Note: the PDK is modified. The flow below ran on ASAP7 with modified .lib files, in which the cells' delays, pin capacitances and power were randomly rescaled. The results are therefore not those of the original ASAP7. The other PDK files (.lef, .gds, wire RC) are unchanged.

[config.mk]
export PLATFORM = asap7
export DESIGN_NAME = fp_div_s
export DESIGN_NICKNAME = d
export VERILOG_FILES = /design/src/rtl/fp_div_s.sv
export SDC_FILE = /design/constraint.sdc
export NUM_CORES = 1
export LEC_CHECK = 0
export BC_NLDM_LIB_FILES = /design/modified/asap7sc7p5t_AO_RVT_FF_nldm_211120.lib /design/modified/asap7sc7p5t_INVBUF_RVT_FF_nldm_220122.lib /design/modified/asap7sc7p5t_OA_RVT_FF_nldm_211120.lib /design/modified/asap7sc7p5t_SIMPLE_RVT_FF_nldm_211120.lib /design/modified/asap7sc7p5t_SEQ_RVT_FF_nldm_220123.lib
export BUFFER_PORTS_ARGS = -buffer_cell BUFx2_ASAP7_75t_R
export CAP_MARGIN = 20
export CELL_PAD_IN_SITES_DETAIL_PLACEMENT = 2
export CELL_PAD_IN_SITES_GLOBAL_PLACEMENT = 2
export CORE_AREA = 1.5 1.5 22.8 23
export CORNER = BC
export DETAILED_ROUTE_END_ITERATION = 10
export DIE_AREA = 0 0 24.3 24.5
export PLACE_DENSITY = 0.86
export SYNTH_ARGS = -nofsm -noshare
export SYNTH_HDL_FRONTEND = slang
export SYNTH_SLANG_ARGS = --single-unit
[constraint.sdc]
# times in ps, capacitances in fF
create_clock -name clk -period 330 [get_ports clk]
set_input_delay 16.5 -clock clk [delete_from_list [all_inputs] [get_ports clk]]
set_output_delay 16.5 -clock clk [all_outputs]
set_load 5 [all_outputs]
[src/rtl/fp_div_s.sv]
// Iterative IEEE-754 single-precision divider (DIV.S), RNE, flush-to-zero.
// start/input1/input2 in; result, busy, done and flags out (held until next op).
module fp_div_s (
  input  logic        clk,
  input  logic        rst,
  input  logic        start,
  input  logic [31:0] input1,
  input  logic [31:0] input2,
  output logic [31:0] result,
  output logic        busy,
  output logic        done,
  output logic        div_by_zero,
  output logic        invalid,
  output logic        overflow,
  output logic        underflow
);

  typedef enum logic [2:0] {
    S_IDLE,
    S_UNPACK,
    S_SPECIAL,
    S_DIVIDE,
    S_ROUND
  } state_t;

  localparam logic [31:0] QNAN = 32'h7FC00000;

  state_t             state;
  logic [31:0]        a_q;
  logic [31:0]        b_q;
  logic signed [9:0]  exp_q;
  logic [25:0]        rem_q;
  logic [24:0]        quo_q;
  logic [4:0]         cnt_q;

  logic        sgn;
  logic [7:0]  e1, e2;
  logic        z1, z2, i1, i2, n1, n2;
  logic [23:0] ma, mb;
  logic        lt;
  logic signed [9:0] exp_raw;

  assign sgn = a_q[31] ^ b_q[31];
  assign e1  = a_q[30:23];
  assign e2  = b_q[30:23];
  assign z1  = (e1 == 8'd0);
  assign z2  = (e2 == 8'd0);
  assign i1  = (e1 == 8'hFF) && (a_q[22:0] == 23'd0);
  assign i2  = (e2 == 8'hFF) && (b_q[22:0] == 23'd0);
  assign n1  = (e1 == 8'hFF) && (a_q[22:0] != 23'd0);
  assign n2  = (e2 == 8'hFF) && (b_q[22:0] != 23'd0);
  assign ma  = {1'b1, a_q[22:0]};
  assign mb  = {1'b1, b_q[22:0]};
  assign lt  = (ma < mb);
  assign exp_raw = $signed({2'b00, e1})
                 - $signed({2'b00, e2})
                 + 10'sd127;

  // Mutually exclusive special classes, built in priority order.
  logic c_inv, c_dz, c_inf, c_zero;
  assign c_inv  = n1 | n2 | (z1 & z2) | (i1 & i2);
  assign c_dz   = !c_inv & z2 & !i1;
  assign c_inf  = !c_inv & i1;
  assign c_zero = !c_inv & !i1 & !z2 & (i2 | z1);

  logic        sp_hit;
  logic [31:0] sp_res;
  logic        sp_inv;
  logic        sp_dz;

  always_comb begin
    sp_hit = 1'b1;
    sp_res = 32'd0;
    sp_inv = 1'b0;
    sp_dz  = 1'b0;
    unique case (1'b1)
      c_inv: begin
        sp_res = QNAN;
        sp_inv = 1'b1;
      end
      c_dz: begin
        sp_res = {sgn, 8'hFF, 23'd0};
        sp_dz  = 1'b1;
      end
      c_inf:  sp_res = {sgn, 8'hFF, 23'd0};
      c_zero: sp_res = {sgn, 31'd0};
      default: sp_hit = 1'b0;
    endcase
  end

  logic        ge;
  logic [25:0] nxt;
  assign ge  = (rem_q >= {2'b00, mb});
  assign nxt = ge ? (rem_q - {2'b00, mb}) : rem_q;

  // quo_q holds q[24:0]; q[25] is always 1 and shifts out.
  logic              rup;
  logic              carry;
  logic [22:0]       frac_r;
  logic signed [9:0] exp_r;
  logic              ovf, unf;

  assign rup    = quo_q[1] & (quo_q[0] | (|rem_q) | quo_q[2]);
  assign carry  = rup & (&quo_q[24:2]);
  assign frac_r = quo_q[24:2] + {22'd0, rup};
  assign exp_r  = exp_q + (carry ? 10'sd1 : 10'sd0);
  assign ovf    = (exp_r >= 10'sd255);
  assign unf    = (exp_r <= 10'sd0);

  always_ff @(posedge clk) begin
    if (rst) begin
      state       <= S_IDLE;
      result      <= 32'd0;
      busy        <= 1'b0;
      done        <= 1'b0;
      div_by_zero <= 1'b0;
      invalid     <= 1'b0;
      overflow    <= 1'b0;
      underflow   <= 1'b0;
      a_q         <= 32'd0;
      b_q         <= 32'd0;
      exp_q       <= 10'sd0;
      rem_q       <= 26'd0;
      quo_q       <= 25'd0;
      cnt_q       <= 5'd0;
    end else begin
      done <= 1'b0;
      unique case (state)
        S_IDLE: begin
          if (start) begin
            a_q         <= input1;
            b_q         <= input2;
            div_by_zero <= 1'b0;
            invalid     <= 1'b0;
            overflow    <= 1'b0;
            underflow   <= 1'b0;
            busy        <= 1'b1;
            state       <= S_UNPACK;
          end
        end
        S_UNPACK: begin
          if (sp_hit) begin
            state <= S_SPECIAL;
          end else begin
            rem_q <= lt ? {1'b0, ma, 1'b0}
                        : {2'b00, ma};
            exp_q <= lt ? exp_raw - 10'sd1
                        : exp_raw;
            quo_q <= 25'd0;
            cnt_q <= 5'd0;
            state <= S_DIVIDE;
          end
        end
        S_DIVIDE: begin
          rem_q <= {nxt[24:0], 1'b0};
          quo_q <= {quo_q[23:0], ge};
          cnt_q <= cnt_q + 5'd1;
          if (cnt_q == 5'd25) state <= S_ROUND;
        end
        S_ROUND: begin
          if (ovf) begin
            result   <= {sgn, 8'hFF, 23'd0};
            overflow <= 1'b1;
          end else if (unf) begin
            result    <= {sgn, 31'd0};
            underflow <= 1'b1;
          end else begin
            result <= {sgn, exp_r[7:0], frac_r};
          end
          done  <= 1'b1;
          busy  <= 1'b0;
          state <= S_IDLE;
        end
        S_SPECIAL: begin
          result      <= sp_res;
          invalid     <= sp_inv;
          div_by_zero <= sp_dz;
          done        <= 1'b1;
          busy        <= 1'b0;
          state       <= S_IDLE;
        end
        default: state <= S_IDLE;
      endcase
    end
  end

endmodule
[asap7_excerpts/config.mk]
# Excerpt of asap7/config.mk
# A value set with ?= is a default, which the design's own settings replace.
export DONT_USE_CELLS          = *x1p*_ASAP7* *xp*_ASAP7*
export DONT_USE_CELLS          += SDF* ICG*
export IO_PLACER_H             ?= M4
export IO_PLACER_V             ?= M5
export PLACE_DENSITY ?= 0.60
export MIN_ROUTING_LAYER       ?= M2
export MIN_CLK_ROUTING_LAYER   ?= M4
export MAX_ROUTING_LAYER       ?= M7
[asap7_excerpts/tech.lef]
# Excerpt of asap7/lef/asap7_tech_1x_201209.lef
LAYER M2
  TYPE ROUTING ;
  DIRECTION HORIZONTAL ;
  WIDTH 0.018 ;
  PITCH 0.045 0.036 ;
END M2
LAYER M3
  TYPE ROUTING ;
  DIRECTION VERTICAL ;
  PITCH 0.036 ;
  WIDTH 0.018 ;
END M3
LAYER M4
  TYPE ROUTING ;
  DIRECTION HORIZONTAL ;
  PITCH 0.048 ;
  WIDTH 0.024 ;
END M4
LAYER M5
  TYPE ROUTING ;
  DIRECTION VERTICAL ;
  PITCH 0.048 ;
  WIDTH 0.024 ;
END M5
LAYER M6
  TYPE ROUTING ;
  DIRECTION HORIZONTAL ;
  PITCH 0.064 ;
  WIDTH 0.032 ;
END M6
LAYER M7
  TYPE ROUTING ;
  DIRECTION VERTICAL ;
  PITCH 0.064 ;
  WIDTH 0.032 ;
  TYPE ROUTING ;
  DIRECTION VERTICAL ;
END M7
# Excerpt of asap7/lef/asap7sc7p5t_28_R_1x_220121a.lef
SITE asap7sc7p5t
  CLASS CORE ;
  SIZE 0.054 BY 0.270 ;
END asap7sc7p5t
[asap7_excerpts/setRC.tcl]
# Excerpt of asap7/setRC.tcl
# kohm/um and fF/um, for estimates until the routed wires are extracted.
set_layer_rc -layer M2 -resistance 4.62311E-02 -capacitance 1.84542E-01
set_layer_rc -layer M3 -resistance 3.63251E-02 -capacitance 1.53955E-01
set_layer_rc -layer M4 -resistance 2.03083E-02 -capacitance 1.89434E-01
set_layer_rc -layer M5 -resistance 1.93005E-02 -capacitance 1.71593E-01
set_layer_rc -layer M6 -resistance 1.18619E-02 -capacitance 1.76146E-01
set_layer_rc -layer M7 -resistance 1.25311E-02 -capacitance 1.47030E-01
set_wire_rc -signal -resistance 3.23151E-02 -capacitance 1.73323E-01
set_wire_rc -clock -resistance 5.13971E-02 -capacitance 1.44549E-01
[asap7_excerpts/modified/cells.lib]
/* modified .lib: these are not the original PDK's values */
/* Excerpt of the modified library that the flow read. Cells: for some kinds of gate, the type with
   the most instances after synthesis of run 1. It also covers part of the worst setup path after
   synthesis of run 1. Delay tables are given for some arcs of that path, cut to the rows and
   columns near its slews and loads. Where several tables fit an arc's edges, the slowest sets its
   delay; tables that set no delay on this path are left out. The other tables are samples, cut to
   their first index points. Units and nominal conditions, the same in each file, are given once.
   Everything else is left out. */
/* /design/modified/asap7sc7p5t_AO_RVT_FF_nldm_211120.lib (modified) */
library (asap7sc7p5t_AO_RVT_FF_nldm_211120) {
  delay_model : table_lookup;
  capacitive_load_unit (1,ff);
  leakage_power_unit : "1pW";
  time_unit : "1ps";
  voltage_unit : "1V";
  nom_voltage : 0.77;
  lu_table_template (delay_template_7x7_x1) {
    variable_1 : input_net_transition;
    variable_2 : total_output_net_capacitance;
  }
  cell (AO21x1_ASAP7_75t_R) {
    area : 0.08748;
    leakage_power () {
      value : 132.864;
    }
    pin (Y) {
      direction : output;
      function : "(A1 * A2) + (B)";
      max_capacitance : 46.08;
    }
    pin (A1) {
      direction : input;
      capacitance : 0.78121;
      rise_capacitance : 0.78121;
      fall_capacitance : 0.770612;
    }
    pin (A2) {
      direction : input;
      capacitance : 0.799058;
      rise_capacitance : 0.799058;
      fall_capacitance : 0.798841;
    }
    pin (B) {
      direction : input;
      capacitance : 0.799423;
      rise_capacitance : 0.789791;
      fall_capacitance : 0.799423;
    }
  }
  cell (AO32x2_ASAP7_75t_R) {
    area : 0.13122;
    pin (Y) {
      direction : output;
      function : "(A1 * A2 * A3) + (B1 * B2)";
      max_capacitance : 92.16;
      timing () {
        related_pin : "B1";
        timing_sense : positive_unate;
        timing_type : combinational;
        when : "(A1 * A2 * !A3 * B2)";
        cell_rise (delay_template_7x7_x1) {
          index_1 ("5, 10");
          index_2 ("1.44, 2.88, 5.76");
          values ( \
            "22.0089, 25.2701, 30.59", \
            "23.5625, 26.8386, 32.101" \
          );
        }
      }
    }
    pin (A1) {
      direction : input;
      capacitance : 0.708022;
      rise_capacitance : 0.702216;
      fall_capacitance : 0.708022;
    }
    pin (A2) {
      direction : input;
      capacitance : 0.591625;
      rise_capacitance : 0.591625;
      fall_capacitance : 0.587816;
    }
    pin (A3) {
      direction : input;
      capacitance : 0.651691;
      rise_capacitance : 0.651691;
      fall_capacitance : 0.64713;
    }
    pin (B1) {
      direction : input;
      capacitance : 0.614072;
      rise_capacitance : 0.614072;
      fall_capacitance : 0.613873;
    }
    pin (B2) {
      direction : input;
      capacitance : 0.558975;
      rise_capacitance : 0.558975;
      fall_capacitance : 0.552961;
    }
  }
}
/* /design/modified/asap7sc7p5t_INVBUF_RVT_FF_nldm_220122.lib (modified) */
library (asap7sc7p5t_INVBUF_RVT_FF_nldm_211120) {
  lu_table_template (delay_template_7x7_x1) {
    variable_1 : input_net_transition;
    variable_2 : total_output_net_capacitance;
  }
  cell (BUFx2_ASAP7_75t_R) {
    area : 0.0729;
    leakage_power () {
      value : 193.962;
    }
    pin (Y) {
      direction : output;
      function : "A";
      max_capacitance : 92.16;
    }
    pin (A) {
      direction : input;
      capacitance : 0.507797;
      rise_capacitance : 0.507797;
      fall_capacitance : 0.507501;
    }
  }
  cell (BUFx6f_ASAP7_75t_R) {
    area : 0.1458;
    pin (Y) {
      direction : output;
      function : "A";
      max_capacitance : 184.32;
      timing () {
        related_pin : "A";
        timing_sense : positive_unate;
        timing_type : combinational;
        cell_fall (delay_template_7x7_x1) {
          index_1 ("5, 10");
          index_2 ("2.88, 5.76, 11.52");
          values ( \
            "12.2452, 13.9576, 16.8354", \
            "14.0334, 15.7333, 18.6323" \
          );
        }
      }
    }
    pin (A) {
      direction : input;
      capacitance : 1.17318;
      rise_capacitance : 1.17318;
      fall_capacitance : 1.17007;
    }
  }
  cell (INVx1_ASAP7_75t_R) {
    area : 0.04374;
    leakage_power () {
      value : 56.7522;
    }
    pin (Y) {
      direction : output;
      function : "!A";
      max_capacitance : 46.08;
      timing () {
        related_pin : "A";
        timing_sense : negative_unate;
        timing_type : combinational;
        cell_rise (delay_template_7x7_x1) {
          index_1 ("5, 10, 20");
          index_2 ("0.72, 1.44");
          values ( \
            "3.1918, 4.40543", \
            "4.1001, 5.43889", \
            "5.38553, 7.16385" \
          );
        }
      }
    }
    pin (A) {
      direction : input;
      capacitance : 0.594833;
      rise_capacitance : 0.5948;
      fall_capacitance : 0.594833;
    }
  }
}
/* /design/modified/asap7sc7p5t_OA_RVT_FF_nldm_211120.lib (modified) */
library (asap7sc7p5t_OA_RVT_FF_nldm_211120) {
  lu_table_template (delay_template_7x7_x1) {
    variable_1 : input_net_transition;
    variable_2 : total_output_net_capacitance;
  }
  power_lut_template (power_template_7x7_x1) {
    variable_1 : input_transition_time;
    variable_2 : total_output_net_capacitance;
  }
  cell (OA211x2_ASAP7_75t_R) {
    area : 0.11664;
    leakage_power () {
      value : 232.924;
    }
    pin (Y) {
      direction : output;
      function : "(A1 * B * C) + (A2 * B * C)";
      max_capacitance : 92.16;
      internal_power () {
        related_pin : "C";
        when : "(!A1 * A2 * B)";
        rise_power (power_template_7x7_x1) {
          index_1 ("5, 10");
          index_2 ("1.44, 2.88, 5.76");
          values ( \
            "0.278152, 0.285423, 0.296615", \
            "0.275572, 0.282598, 0.293886" \
          );
        }
      }
    }
    pin (A1) {
      direction : input;
      capacitance : 0.638576;
      rise_capacitance : 0.633234;
      fall_capacitance : 0.638576;
    }
    pin (A2) {
      direction : input;
      capacitance : 0.673094;
      rise_capacitance : 0.672679;
      fall_capacitance : 0.673094;
    }
    pin (B) {
      direction : input;
      capacitance : 0.51568;
      rise_capacitance : 0.51568;
      fall_capacitance : 0.507743;
    }
    pin (C) {
      direction : input;
      capacitance : 0.527768;
      rise_capacitance : 0.527768;
      fall_capacitance : 0.518188;
    }
  }
  cell (OA21x2_ASAP7_75t_R) {
    area : 0.10206;
    pin (Y) {
      direction : output;
      function : "(A1 * B) + (A2 * B)";
      max_capacitance : 92.16;
      timing () {
        related_pin : "A2";
        timing_sense : positive_unate;
        timing_type : combinational;
        cell_fall (delay_template_7x7_x1) {
          index_1 ("5, 10");
          index_2 ("1.44, 2.88");
          values ( \
            "16.8908, 19.3758", \
            "18.2879, 20.7219" \
          );
        }
      }
    }
    pin (A1) {
      direction : input;
      capacitance : 0.729661;
      rise_capacitance : 0.719942;
      fall_capacitance : 0.729661;
    }
    pin (A2) {
      direction : input;
      capacitance : 0.765218;
      rise_capacitance : 0.765218;
      fall_capacitance : 0.765137;
    }
    pin (B) {
      direction : input;
      capacitance : 0.750859;
      rise_capacitance : 0.750859;
      fall_capacitance : 0.742517;
    }
  }
}
/* /design/modified/asap7sc7p5t_SIMPLE_RVT_FF_nldm_211120.lib (modified) */
library (asap7sc7p5t_SIMPLE_RVT_FF_nldm_250407) {
  lu_table_template (delay_template_7x7) {
    variable_1 : input_net_transition;
    variable_2 : total_output_net_capacitance;
  }
  power_lut_template (power_template_7x7) {
    variable_1 : input_transition_time;
    variable_2 : total_output_net_capacitance;
  }
  cell (AND2x2_ASAP7_75t_R) {
    area : 0.08748;
    cell_leakage_power : 149.879;
    leakage_power () {
      value : 149.879;
    }
    pin (Y) {
      direction : output;
      function : "(A * B)";
      max_capacitance : 92.16;
    }
    pin (A) {
      direction : input;
      capacitance : 0.627735;
      rise_capacitance : 0.627735;
      fall_capacitance : 0.615202;
    }
    pin (B) {
      direction : input;
      capacitance : 0.640482;
      rise_capacitance : 0.639514;
      fall_capacitance : 0.640482;
    }
  }
  cell (AND5x1_ASAP7_75t_R) {
    area : 0.11664;
    pin (Y) {
      direction : output;
      function : "(A * B * C * D * E)";
      max_capacitance : 368.64;
      timing () {
        related_pin : "E";
        timing_sense : positive_unate;
        timing_type : combinational;
        cell_fall (delay_template_7x7) {
          index_1 ("5, 10");
          index_2 ("5.76, 11.52");
          values ( \
            "15.936, 23.3515", \
            "16.8723, 24.2957" \
          );
        }
      }
    }
    pin (A) {
      direction : input;
      capacitance : 0.628017;
      rise_capacitance : 0.625945;
      fall_capacitance : 0.628017;
    }
    pin (B) {
      direction : input;
      capacitance : 0.578353;
      rise_capacitance : 0.578353;
      fall_capacitance : 0.567108;
    }
    pin (C) {
      direction : input;
      capacitance : 0.576785;
      rise_capacitance : 0.576785;
      fall_capacitance : 0.564537;
    }
    pin (D) {
      direction : input;
      capacitance : 0.576427;
      rise_capacitance : 0.576427;
      fall_capacitance : 0.563508;
    }
    pin (E) {
      direction : input;
      capacitance : 0.62205;
      rise_capacitance : 0.62205;
      fall_capacitance : 0.608166;
    }
  }
  cell (MAJx2_ASAP7_75t_R) {
    area : 0.13122;
    cell_leakage_power : 154.888;
    leakage_power () {
      value : 154.888;
    }
    pin (Y) {
      direction : output;
      function : "(A * B) + (A * C) + (B * C)";
      max_capacitance : 92.16;
      timing () {
        related_pin : "A";
        timing_sense : positive_unate;
        timing_type : combinational;
        cell_rise (delay_template_7x7) {
          index_1 ("5, 10");
          index_2 ("1.44, 2.88, 5.76");
          values ( \
            "12.2244, 14.1157, 17.3512", \
            "13.2869, 15.1752, 18.4028" \
          );
        }
      }
    }
    pin (A) {
      direction : input;
      capacitance : 0.7393;
      rise_capacitance : 0.7393;
      fall_capacitance : 0.738957;
    }
    pin (B) {
      direction : input;
      capacitance : 1.40078;
      rise_capacitance : 1.38841;
      fall_capacitance : 1.40078;
    }
    pin (C) {
      direction : input;
      capacitance : 1.20631;
      rise_capacitance : 1.20345;
      fall_capacitance : 1.20631;
    }
  }
  cell (NAND2x1_ASAP7_75t_R) {
    area : 0.08748;
    cell_leakage_power : 121.218;
    leakage_power () {
      value : 121.218;
    }
    pin (Y) {
      direction : output;
      function : "(!A) + (!B)";
      max_capacitance : 46.08;
      timing () {
        related_pin : "A";
        timing_sense : negative_unate;
        timing_type : combinational;
        cell_rise (delay_template_7x7) {
          index_1 ("5, 10");
          index_2 ("0.72, 1.44");
          values ( \
            "4.34277, 5.46403", \
            "5.26063, 6.38859" \
          );
        }
      }
    }
    pin (A) {
      direction : input;
      capacitance : 1.20846;
      rise_capacitance : 1.20846;
      fall_capacitance : 1.17075;
    }
    pin (B) {
      direction : input;
      capacitance : 1.21022;
      rise_capacitance : 1.20841;
      fall_capacitance : 1.21022;
    }
  }
  cell (NOR2x1_ASAP7_75t_R) {
    area : 0.08748;
    cell_leakage_power : 93.122;
    leakage_power () {
      value : 93.122;
    }
    pin (Y) {
      direction : output;
      function : "(!A * !B)";
      max_capacitance : 46.08;
    }
    pin (A) {
      direction : input;
      capacitance : 1.15481;
      rise_capacitance : 1.11592;
      fall_capacitance : 1.15481;
    }
    pin (B) {
      direction : input;
      capacitance : 1.17044;
      rise_capacitance : 1.17044;
      fall_capacitance : 1.16836;
    }
  }
  cell (NOR3x2_ASAP7_75t_R) {
    area : 0.2916;
    pin (Y) {
      direction : output;
      function : "(!A * !B * !C)";
      max_capacitance : 92.16;
      timing () {
        related_pin : "C";
        timing_sense : negative_unate;
        timing_type : combinational;
        cell_rise (delay_template_7x7) {
          index_1 ("5, 10");
          index_2 ("2.88, 5.76");
          values ( \
            "8.26325, 11.1783", \
            "9.13596, 12.0628" \
          );
        }
      }
    }
    pin (A) {
      direction : input;
      capacitance : 3.0745;
      rise_capacitance : 3.0745;
      fall_capacitance : 3.06335;
    }
    pin (B) {
      direction : input;
      capacitance : 3.00557;
      rise_capacitance : 2.90047;
      fall_capacitance : 3.00557;
    }
    pin (C) {
      direction : input;
      capacitance : 2.78979;
      rise_capacitance : 2.67642;
      fall_capacitance : 2.78979;
    }
  }
  cell (OR2x2_ASAP7_75t_R) {
    area : 0.08748;
    cell_leakage_power : 159.131;
    leakage_power () {
      value : 159.131;
    }
    pin (Y) {
      direction : output;
      function : "(A) + (B)";
      max_capacitance : 92.16;
    }
    pin (A) {
      direction : input;
      capacitance : 0.706166;
      rise_capacitance : 0.690659;
      fall_capacitance : 0.706166;
    }
    pin (B) {
      direction : input;
      capacitance : 0.703612;
      rise_capacitance : 0.703612;
      fall_capacitance : 0.702909;
    }
  }
  cell (OR5x2_ASAP7_75t_R) {
    area : 0.13122;
    pin (Y) {
      direction : output;
      function : "(A) + (B) + (C) + (D) + (E)";
      max_capacitance : 92.16;
      timing () {
        related_pin : "E";
        timing_sense : positive_unate;
        timing_type : combinational;
        cell_fall (delay_template_7x7) {
          index_1 ("10, 20, 40");
          index_2 ("5.76, 11.52");
          values ( \
            "44.5276, 52.9394", \
            "45.8414, 54.2517", \
            "48.0672, 56.4816" \
          );
        }
      }
    }
    pin (A) {
      direction : input;
      capacitance : 0.697733;
      rise_capacitance : 0.697733;
      fall_capacitance : 0.695887;
    }
    pin (B) {
      direction : input;
      capacitance : 0.642728;
      rise_capacitance : 0.628746;
      fall_capacitance : 0.642728;
    }
    pin (C) {
      direction : input;
      capacitance : 0.640281;
      rise_capacitance : 0.62545;
      fall_capacitance : 0.640281;
    }
    pin (D) {
      direction : input;
      capacitance : 0.640129;
      rise_capacitance : 0.624376;
      fall_capacitance : 0.640129;
    }
    pin (E) {
      direction : input;
      capacitance : 0.691756;
      rise_capacitance : 0.675098;
      fall_capacitance : 0.691756;
    }
  }
  cell (XNOR2x2_ASAP7_75t_R) {
    area : 0.16038;
    cell_leakage_power : 368.932;
    leakage_power () {
      value : 368.932;
    }
    pin (Y) {
      direction : output;
      function : "(A * B) + (!A * !B)";
      max_capacitance : 92.16;
      timing () {
        related_pin : "A";
        timing_sense : non_unate;
        timing_type : combinational;
        cell_rise (delay_template_7x7) {
          index_1 ("5, 10");
          index_2 ("1.44, 2.88, 5.76");
          values ( \
            "13.0632, 14.4917, 17.0563", \
            "13.7911, 15.223, 17.785" \
          );
        }
      }
      internal_power () {
        related_pin : "B";
        rise_power (power_template_7x7) {
          index_1 ("5, 10, 20");
          index_2 ("1.44, 2.88, 5.76");
          values ( \
            "1.70408, 1.73097, 1.75379", \
            "1.6878, 1.71308, 1.7373", \
            "1.67793, 1.70372, 1.72816" \
          );
        }
      }
    }
    pin (A) {
      direction : input;
      capacitance : 1.13635;
      rise_capacitance : 1.12962;
      fall_capacitance : 1.13635;
    }
    pin (B) {
      direction : input;
      capacitance : 1.06506;
      rise_capacitance : 1.06506;
      fall_capacitance : 0.964128;
    }
  }
}
/* /design/modified/asap7sc7p5t_SEQ_RVT_FF_nldm_220123.lib (modified) */
library (asap7sc7p5t_SEQ_RVT_FF_nldm_220123) {
  lu_table_template (delay_template_7x7) {
    variable_1 : input_net_transition;
    variable_2 : total_output_net_capacitance;
  }
  power_lut_template (passive_power_template_7x1) {
    variable_1 : input_transition_time;
  }
  cell (DFFHQNx1_ASAP7_75t_R) {
    area : 0.2916;
    leakage_power () {
      value : 174.81;
    }
    pin (QN) {
      direction : output;
      function : "IQN";
      max_capacitance : 46.08;
      timing () {
        related_pin : "CLK";
        timing_sense : non_unate;
        timing_type : rising_edge;
        cell_fall (delay_template_7x7) {
          index_1 ("5, 10");
          index_2 ("0.72, 1.44, 2.88");
          values ( \
            "19.3326, 21.4734, 24.9393", \
            "20.2476, 22.3903, 25.857" \
          );
        }
      }
    }
    pin (CLK) {
      direction : input;
      capacitance : 0.459369;
      rise_capacitance : 0.455355;
      fall_capacitance : 0.459369;
      internal_power () {
        when : "(!D * !QN)";
        fall_power (passive_power_template_7x1) {
          index_1 ("5, 10");
          values ( \
            "0.576651, 0.571996" \
          );
        }
      }
    }
    pin (D) {
      direction : input;
      capacitance : 0.546788;
      rise_capacitance : 0.546788;
      fall_capacitance : 0.544945;
    }
    ff (IQN,IQNN) {
      clocked_on : "CLK";
      next_state : "!D";
    }
  }
}
# results with the modified .lib
# After elaboration in Yosys (flattened, before gate mapping)
# Cells that the tools add are included.
[op_classes]
n_addsub = 7
magnitude_cmp = 4
eq_ne = 13
n_mux = 32
n_bitwise = 18
reduce_logical = 32
[op_table]
columns = ["operator", "n"]
rows = [
  ["one-hot mux 32 bit (3 select lines)", 1],
  ["2-to-1 mux 25 bit", 3],
  ["one-hot mux 32 bit (2 select lines)", 1],
  ["2-to-1 mux 31 bit", 2],
  ["one-hot mux 26 bit (2 select lines)", 1],
  ["one-hot mux 25 bit (2 select lines)", 1],
  ["zero test 23 bit", 2],
  ["nonzero test 23 bit", 2],
  [">= comparator 26 x 24 -> 1 bit", 1],
  ["2-to-1 mux 26 bit", 1],
  ["OR reduction 26 bit", 1],
  ["subtractor 25 x 24 -> 25 bit", 1],
  ["less-than comparator 24 bit", 1],
  ["adder 23 x 1 -> 23 bit", 1],
  ["AND reduction 23 bit", 1],
  ["equality test 8 bit (second input constant)", 2],
  ["zero test 8 bit", 2],
  ["!= test 2 bit (second input constant)", 6],
  ["AND reduction 2 bit", 6],
  ["2-to-1 mux 1 bit", 11],
  ["adder 10 x 2 -> 10 bit", 1],
  ["adder 9 x 8 -> 10 bit (second input constant)", 1],
  ["bitwise AND 1 bit", 10],
  [">= comparator 10 x 9 -> 1 bit (second input constant)", 1],
  ["other kinds (25)", 46],
]
[totals]
reg_bits = 171
inputBits = 67
output_inout_bits = 38
word_cells = 120

# Depth between registers and ports, before layout
# Gate-level depths: netlist of run 1.
[depth]
ltp_word = 13
depth_mapped = 15
mapped_depth_nobuf = 13

# Worst setup path after synthesis of run 1
# Ideal clock, no wire load.
[synth_timing]
kind = "register to register"
from = "reg quo_q[3]"
to = "reg result[12]"
setup_ps = 9.2
arrival_ps = 364.9
t_required_ps = 320.8
setup_slack_ps = -44.1
path_stages_with_launch = 15
n_path_buf = 3
synth_period_minus_slack_ps = 374.1
path_cell_list = "DFFHQNx1 > BUFx6f > OR5x1 > OR5x2 > OR5x2 > OR5x2 > OR2x6 > AND5x1 > OA21x2 > OR3x1 > BUFx6f > OR2x6 > NOR3x2 > BUFx6f > AO32x2"
[synth_via]
elab_chain_cells = 8
word_cells_on_any_way = 10
classes_between = "add/sub (2); order compare (2); mux (4); bitwise (1); reduce/logical (1)"
[synth_lines]
columns = ["element", "line_no", "rtl"]
rows = [
  ["from (decl)", "33", "logic [24:0] quo_q;"],
  ["from (signal assigned)", "156", "quo_q <= {quo_q[23:0], ge};"],
  ["AND reduction 23 bit", "104", "assign carry = rup & (&quo_q[24:2]);"],
  ["bitwise AND 1 bit", "104", ""],
  ["2-to-1 mux 1 bit", "106", "assign exp_r = exp_q + (carry ? 10'sd1 : 10'sd0);"],
  ["adder 10 x 2 -> 10 bit", "106", ""],
  ["<= comparator 10 x 1 -> 1 bit", "108", "assign unf = (exp_r <= 10'sd0);"],
  ["2-to-1 mux 31 bit", "164", "end else if (unf) begin"],
  ["2-to-1 mux 31 bit (*)", "161", "if (ovf) begin"],
  ["one-hot mux 32 bit (2 select lines) (*)", "128", "unique case (state)"],
  ["to (signal assigned)", "162", "result <= {sgn, 8'hFF, 23'd0};"],
  ["to (signal assigned)", "165", "result <= {sgn, 31'd0};"],
  ["to (signal assigned)", "168", "result <= {sgn, exp_r[7:0], frac_r};"],
  ["to (decl)", "9", "output logic [31:0] result,"],
]
# Mark *: on every way between the ends. The rest lies on a longest branch, timed or not.
# A chain may end at the register's enable or synchronous reset.

# Worst setup path in the final report of run 1
[layout_timing]
from = "reg quo_q[4]"
to = "reg result[19]"
# Same word-level chain as after synthesis.

# The excerpt's cells in the synthesized netlist of run 1
[synth_cells_by_type]
columns = ["cell_type", "n", "total_area_um2"]
rows = [
  ["DFFHQNx1", 171, 49.864],
  ["INVx1", 133, 5.817],
  ["BUFx2", 109, 7.946],
  ["OA211x2", 93, 10.848],
  ["AO21x1", 86, 7.523],
  ["XNOR2x2", 81, 12.991],
  ["OR2x2", 68, 5.949],
  ["AND2x2", 64, 5.599],
  ["NAND2x1", 62, 5.424],
  ["OA21x2", 45, 4.593],
  ["NOR2x1", 43, 3.762],
  ["AO32x2", 20, 2.624],
  ["MAJx2", 20, 2.624],
  ["AND5x1", 17, 1.983],
  ["BUFx6f", 5, 0.729],
  ["OR5x2", 3, 0.394],
  ["NOR3x2", 1, 0.292],
  ["types not in the excerpt (28)", 262, 32.207],
  ["all cells", 1283, 161.167],
]

# Cell delays on the worst setup path before layout of run 1
# Ideal clock, no wire load.
[synth_path_start]
kind = "register to register"
launch_clock_arrival_ps = 0.0
[synth_path_arcs]
columns = ["cell_type", "pins", "edge_in_out", "input_slew_ps", "load_cap_fF", "arc_delay_ps", "out_arrival_ps"]
rows = [
  ["DFFHQNx1", "CLK -> QN", "rise -> fall", 0.0, 1.17, 19.8, 19.8],
  ["BUFx6f", "A -> Y", "fall -> fall", 9.4, 4.59, 14.8, 34.6],
  ["OR5x1", "C -> Y", "fall -> fall", 7.7, 4.06, 38.3, 72.8],
  ["OR5x2", "D -> Y", "fall -> fall", 25.7, 5.25, 45.5, 118.3],
  ["OR5x2", "D -> Y", "fall -> fall", 22.1, 5.37, 45.2, 163.6],
  ["OR5x2", "E -> Y", "fall -> fall", 22.4, 6.16, 46.7, 210.3],
  ["OR2x6", "B -> Y", "fall -> fall", 24.2, 5.88, 22.6, 232.8],
  ["AND5x1", "E -> Y", "fall -> fall", 10.0, 0.77, 10.4, 243.3],
  ["OA21x2", "A2 -> Y", "fall -> fall", 3.9, 1.48, 16.7, 259.9],
  ["OR3x1", "B -> Y", "fall -> fall", 8.2, 1.17, 19.6, 279.5],
  ["BUFx6f", "A -> Y", "fall -> fall", 9.8, 10.84, 18.2, 297.7],
  ["OR2x6", "A -> Y", "fall -> fall", 13.2, 4.24, 19.6, 317.3],
  ["NOR3x2", "C -> Y", "fall -> rise", 8.5, 3.57, 9.6, 326.9],
  ["BUFx6f", "A -> Y", "rise -> rise", 14.3, 5.96, 16.4, 343.4],
  ["AO32x2", "B1 -> Y", "rise -> rise", 10.0, 0.55, 21.5, 364.9],
]
[synth_path_end]
arrival_ps = 364.9
t_required_ps = 320.8
setup_slack_ps = -44.1

# results with the modified .lib
==> summary.md, run 1 <==
| Metric | Value |
|---|---|
| Worst-margin pin slew | 149 ps |
| Drt drc | 0 |
| Synth cell types | 45 |
| Post-synth top area share | 0.309 |
| Worst-path clk slew | 13 ps |
| Drt first pass iters | 4 |
| Worst min-delay path category | input port to register |
| Synth Cell Area | 161 sq um |
| Die area | 595 sq um |
| DP Wirelength | 3100 um |
| Die H | 24.5 um |
| Cts repair resizes | 0 |
| Initial Utilization | 0.355 |
| Min Clock Period, post-route | 325 ps |
| Global route hottest layer | M2 |
| Tcrit/Tclk final | 0.985 |
| Async SR Flop Fraction | 0 |
| Post-synthesis compound-gate area fraction | 0.252 |
| Worst-Skew Late Latency | 63 ps |
| Chip width | 24.3 um |
| Required @ worst endpoint | 382 ps |
| Max_slew headroom | 0.536 |
| Root Buffer Master | BUFx8 |
| Pwr Density | 18700 nW/um^2 |
| Worst setup SP type | register |
| Register area share after synthesis | 0.309 |
| H-tree depth | 4 |
| GR Util All Layers | 0.0868 |
| Dominant cells by area after synthesis | DFFHQNx1 31%, XNOR2x2 8.1%, OA211x2 6.7%, BUFx2 4.9%, AO21x1 4.7% |
| CTS buffer count | 17 |
| Setup TNS | 0 ps |
| Global route overflow | 0 |
| CTS tree | built |
| Area delta synth->final | 14.2% |
| Final Cell Area | 184 sq um |
| Row Count | 79 |
| Yosys top cell by area | DFFHQNx1 |
| Routed vias | 12400 |
| Internal power component | 0.00221 W |
| I/O pin count | 105 |
| Register share of total power | 0.243 |
| Post-Synthesis Cells | 1283 |
| Final-layout fill cell count | 2708 |
| Port bufs | 104 |
| Remaining antenna violation count | 0 |
| Clock share of power | 0.275 |
| Final Hold Viols | 0 |
| First-pass GRT wire length | 6580 um |
| Routed length per instance | 2.74 um |
| Net switching fraction of the power | 0.355 |
| Final Setup Violations | 0 |
| RSZ-0062 raised after global routing | no |
| Crit. End Element | register |
| Final Skew | 6.56 ps |
| Vias/cell | 7.84 |
| Clock sink total | 171 |
| Simple-gate portion of the synthesized area | 0.228 |
| Core area | 454 sq um |
| Routability Congestion | 0.570 |
| Combinational power share | 0.482 |
| Initial DRC Count | 248 |
| Fmax | 3080 MHz |
| Most common cell in the netlist | DFFHQNx1 |
| Status | completed |
| Setup ws final | 5.01 ps |
| Max_cap viols | 0 |
| M2 GRT Util | 0.199 |
| Kind of critical path | register to register |
| M3 Usage GRT | 0.181 |
| Design Power | 0.00343 W |
| Max clock buf depth | 2 |
| Worst IR Drop VDD | 5.97 mV |
| Final Slew Violations | 0 |
| Top_reg_cell synth | DFFHQNx1 |
| Post-CTS Setup Bufs | 0 |
| Hold slack | 3.80 ps |
| Worst EP arrival | 377 ps |
| Largest net degree at the start of global routing | 68 |
| Post-Syn Area per Cell | 0.126 sq um |
| XOR/XNOR Fraction of Synth Area | 0.0965 |
| Adder-cell share of the synthesized area | 0.0226 |
| M4 Track Usage GR | 0.0197 |
| Psw | 0.00122 W |
| Fin nets | 1481 |
| Total wire length | 4330 um |
| Ratio of cells with drive above 1 in the final layout | 0.477 |
| YS warnings | 1 |
| Vias in the first global route | 11900 |
| Post-synth top cells | 171 x DFFHQNx1, 133 x INVx1, 109 x BUFx2, 93 x OA211x2, 86 x AO21x1 |
| CP Max Fanout | 11 |
| Syn_nets | 1355 |
| Dpl ws | 4.60 ps |
| Register bit total from synthesis | 171 |
| Leak | 218 nW |
| Post-DP Area | 168 sq um |
| Largest family of logic cells by synthesized area | compound AO/OA/AOI/OAI gates |
| # diodes | 0 |
[per-layer routing]
layer	vias up	wire length, um
M1	4702	-
M2	7060	1770
M3	543	2160
M4	81	281
M5	0	112
M6	0	0
M7	-	0
[critical path: stages (launching register included)]
cell      delay (ps)
DFFHQNx1          23
OR5x1             33
OR5x2             37
OR5x2             40
OR5x2             34
OR2x6             21
AND5x1            11
OA21x2            17
OR3x1             23
OR2x6             21
NOR3x1            23
AO32x2            29
[area by class of cell]
type                    instances  area [sq um]  area share
multi-input cells             864          96.8       0.526
flip-flops and latches        171          49.9       0.271
repair buffers                222          17.0      0.0925
clock buffers                  20          6.42      0.0349
inverters                     133          5.82      0.0316
well taps                     158          4.61      0.0250
clock inverters                12          3.53      0.0192
[cells by family after synthesis]
| kind of cell | Yosys count |
|---|---|
| flip-flops | 171 |
| AND/OR/NAND/NOR | 396 |
| XOR/XNOR | 97 |
| AO/OA/AOI/OAI | 345 |
| adder cells (fa/ha/maj) | 25 |
| buffers and inverters | 249 |
[registers in the layout, indices dropped and copies added (netlist names)]
| register | cells |
|---|---|
| exp_q | 10 |
| underflow | 1 |
| a_q | 32 |
| overflow | 1 |
| cnt_q | 5 |
| busy | 1 |
| result | 32 |
| b_q | 32 |
| rem_q | 26 |
| state | 3 |
| quo_q | 25 |
| invalid | 1 |
| div_by_zero | 1 |
| done | 1 |
[path summary, 6_finish.rpt]
check / startpoint / to / slack [ps] / cells past startpoint
max: quo_q[4]$_SDFFE_PP0P_ / result[19]$_SDFFE_PP0P_ / 5 / 11
max reg2reg: quo_q[4]$_SDFFE_PP0P_ / result[19]$_SDFFE_PP0P_ / 5 / 11
min: input1[21] / a_q[21]$_SDFFE_PP0P_ / 4 / 4
min reg2reg: result[31]$_SDFFE_PP0P_ / result[31]$_SDFFE_PP0P_ / 33 / 2
[cells in the final DEF, fill, tap and decap left out, types with 17 or more instances in the layout]
cell type / count
AND2x2: 64
NAND2x1: 62
AND3x1: 25
XNOR2x2: 81
MAJx2: 20
OA211x2: 93
AND5x1: 17
INVx1: 133
OR2x2: 68
BUFx3: 28
AO32x2: 20
BUFx2: 188
AOI21x1: 18
OAI21x1: 18
OA21x2: 45
OR3x1: 62
DFFHQNx1: 171
AO21x1: 86
AND4x1: 24
NOR2x1: 43
[power groups by stage]
stage / clock (W) / combinational [W] / sequential (W)
global route: 0.000979 / 0.00171 / 0.000839
CTS: 0.000954 / 0.00165 / 0.000832
floorplan: 0 / 0.00153 / 0.000786
global placement: 0 / 0.00160 / 0.000848
detailed placement: 0 / 0.00162 / 0.000849
finish: 0.000946 / 0.00166 / 0.000833
[repair_timing]
action,CTS,global route
setup endpoints to repair,0,10
hold endpoints to repair,65,0
hold buffers,84,0
[per-stage QoR]
step,cells,utilization
floorplan,1283,-
global placement,1463,0.370
detailed placement,1463,0.370
CTS,1579,0.405
global route,1580,0.406
finish,1580,0.406
No activity file was read; power rests on OpenSTA's default activity.
==> run 2, diff against run 1 <==
--- a/config.mk
+++ b/config.mk
@@ -6,7 +6,7 @@
 export NUM_CORES = 1
 export LEC_CHECK = 0
 export BC_NLDM_LIB_FILES = /design/modified/asap7sc7p5t_AO_RVT_FF_nldm_211120.lib /design/modified/asap7sc7p5t_INVBUF_RVT_FF_nldm_220122.lib /design/modified/asap7sc7p5t_OA_RVT_FF_nldm_211120.lib /design/modified/asap7sc7p5t_SIMPLE_RVT_FF_nldm_211120.lib /design/modified/asap7sc7p5t_SEQ_RVT_FF_nldm_220123.lib
-export BUFFER_PORTS_ARGS = -buffer_cell BUFx2_ASAP7_75t_R
+export BUFFER_PORTS_ARGS = -buffer_cell BUFx4_ASAP7_75t_R
 export CAP_MARGIN = 20
 export CELL_PAD_IN_SITES_DETAIL_PLACEMENT = 2
 export CELL_PAD_IN_SITES_GLOBAL_PLACEMENT = 2
# results with the modified .lib
==> summary.md, run 2 (synthesis gave the netlist of run 1 again) <==
| Metric | Value |
|---|---|
| Kind of critical path | register to register (unchanged) |
| Row Count | 79 (unchanged) |
| Port bufs | 104 (unchanged) |
| CTS tree | built (unchanged) |
| GR Util All Layers | 0.0863 (was 0.0868) |
| Vias/cell | 7.83 (was 7.84) |
| Required @ worst endpoint | 383 ps (was 382 ps) |
| Worst setup SP type | register (unchanged) |
| Worst EP arrival | 372 ps (was 377 ps) |
| Initial DRC Count | 273 (was 248) |
| CTS buffer count | 17 (unchanged) |
| DP Wirelength | 3090 um (was 3100 um) |
| Die area | 595 sq um (unchanged) |
| Leak | 224 nW (was 218 nW) |
| Top flop regs | a_q: 32 flops, b_q: 32 flops, result: 32 flops (unchanged) |
| Routed length per instance | 2.72 um (was 2.74 um) |
| Drt drc | 0 (unchanged) |
| Min Clock Period, post-route | 319 ps (was 325 ps) |
| Worst-margin pin slew | 127 ps (was 149 ps) |
| Worst-Skew Late Latency | 65 ps (was 63 ps) |
| Max_slew headroom | 0.603 (was 0.536) |
| Most frequent cells in the layout | 171 x DFFHQNx1, 133 x INVx1, 104 x BUFx4 (was 188 x BUFx2, 171 x DFFHQNx1, 133 x INVx1) |
| # diodes | 0 (unchanged) |
| Pwr Density | 18300 nW/um^2 (was 18700 nW/um^2) |
| First-pass GRT wire length | 6550 um (was 6580 um) |
| Hold slack | 3.80 ps (about the same) |
| Initial Utilization | 0.355 (unchanged) |
| Max clock buf depth | 2 (unchanged) |
| CP Max Fanout | 7 (was 11) |
| Final Setup Violations | 0 (unchanged) |
| Area delta synth->final | 15.2% (was 14.2%) |
| Status | completed (unchanged) |
| Routed vias | 12300 (was 12400) |
| Routability Congestion | 0.581 (was 0.570) |
| Final Slew Violations | 0 (unchanged) |
| Vias in the first global route | 11900 (about the same) |
| Worst-path clk slew | 12 ps (was 13 ps) |
| Final Hold Viols | 0 (unchanged) |
| Die H | 24.5 um (unchanged) |
| Worst IR Drop VDD | 5.30 mV (was 5.97 mV) |
| Final Cell Area | 186 sq um (was 184 sq um) |
| Ratio of cells with drive above 1 in the final layout | 0.476 (was 0.477) |
| Post-DP Area | 171 sq um (was 168 sq um) |
| Total wire length | 4280 um (was 4330 um) |
| Fin nets | 1476 (was 1481) |
| Commonest non-fill, non-tap cell in the layout | DFFHQNx1 (was BUFx2) |
| Wl on M2 | 1760 um (was 1770 um) |
| Max_cap viols | 0 (unchanged) |
| Tcrit/Tclk final | 0.968 (was 0.985) |
| H-tree depth | 4 (unchanged) |
| Chip width | 24.3 um (unchanged) |
| Worst min-delay path category | input port to register (unchanged) |
| Clock sink total | 171 (unchanged) |
| Final Skew | 10.3 ps (was 6.56 ps) |
| Detail Route M4 WL | 271 um (was 281 um) |
| Global route overflow | 0 (unchanged) |
| Fmax | 3130 MHz (was 3080 MHz) |
| Finished Core Util | 0.409 (was 0.406) |
| RSZ-0062 raised after global routing | no (unchanged) |
| Remaining antenna violation count | 0 (unchanged) |
| DR WL M3 | 2150 um (was 2160 um) |
| Largest net degree at the start of global routing | 61 (was 68) |
| Crit. End Element | register (unchanged) |
| Drt first pass iters | 4 (unchanged) |
| I/O pin count | 105 (unchanged) |
| Core area | 454 sq um (unchanged) |
| Post-CTS Setup Bufs | 0 (unchanged) |
| Root Buffer Master | BUFx8 (unchanged) |
==> run 2: cell count changes in the layout (fill, tap and decap cells not counted), moves of 2 or more <==
cell and delta:
INVx6 +2, BUFx6f -3, BUFx2 -108, BUFx3 +2, BUFx4 +104, CKINVDCx6p67 -2, BUFx4f +2
==> run 2: layer usage <==
metal	share of wire	vias to the layer above	GRT usage
M1	-	4692	-
M2	0.41	7025	0.196
M3	0.50	534	0.182
M4	0.063	77	0.0190
M5	0.025	0	0.0206
M6	0	0	0
M7	0	-	0
==> run 2: cell type report <==
| type | count | area, sq um |
|---|---|---|
| fill | 2696 | 268 |
| multi-input combinational | 864 | 96.9 |
| sequential | 171 | 49.9 |
| timing repair buffer | 217 | 19.5 |
| clock buffer | 21 | 6.21 |
| inverter | 133 | 5.82 |
| tap | 158 | 4.61 |
| clock inverter | 11 | 2.74 |
==> run 2: report_power, final <==
group | switching, W | internal, W | leakage [nW]
Sequential | 0.000128 | 0.000707 | 32.3
Clock | 0.000363 | 0.000543 | 15.9
Combinational | 0.000713 | 0.000946 | 175
==> run 2: through the flow <==
| stage | cells | power (W) | worst slack (ps) | setup TNS, ps |
|---|---|---|---|---|
| final | 1575 | 0.00340 | 10.7 | 0 |
| after global placement | 1462 | 0.00245 | 11.6 | 0 |
| after CTS | 1573 | 0.00340 | 7.11 | 0 |
| after global routing | 1575 | 0.00349 | 6.52 | 0 |
| after detailed placement | 1462 | 0.00247 | 7.01 | 0 |
| after floorplan | 1283 | 0.00232 | -39.1 | -853 |
==> run 2: timing repair <==
action	4_1_cts	5_1_grt
hold buffers	79	1
endpoints found under the setup margin	0	7
endpoints found under the hold margin	85	1
gates resized for setup	0	1
==> run 2: worst max-delay path, stage by stage, from the launching register on <==
cell	delay (ps)
DFFHQNx1	23
OR5x1	33
OR5x2	37
OR5x2	40
OR5x2	34
OR2x6	21
AND5x1	11
OA21x2	17
OR3x1	23
BUFx3	24
OR3x1	21
AO221x1	21
INVx1	4
==> run 2: path summary, 6_finish.rpt <==
check | start | endpoint | slack, ps | cells after the start
max | quo_q[5]$_SDFFE_PP0P_ | result[23]$_SDFFE_PP0P_ | 11 | 12
min | input1[19] | a_q[19]$_SDFFE_PP0P_ | 4 | 3
max reg2reg | quo_q[5]$_SDFFE_PP0P_ | result[23]$_SDFFE_PP0P_ | 11 | 12
min reg2reg | result[31]$_SDFFE_PP0P_ | result[31]$_SDFFE_PP0P_ | 33 | 2
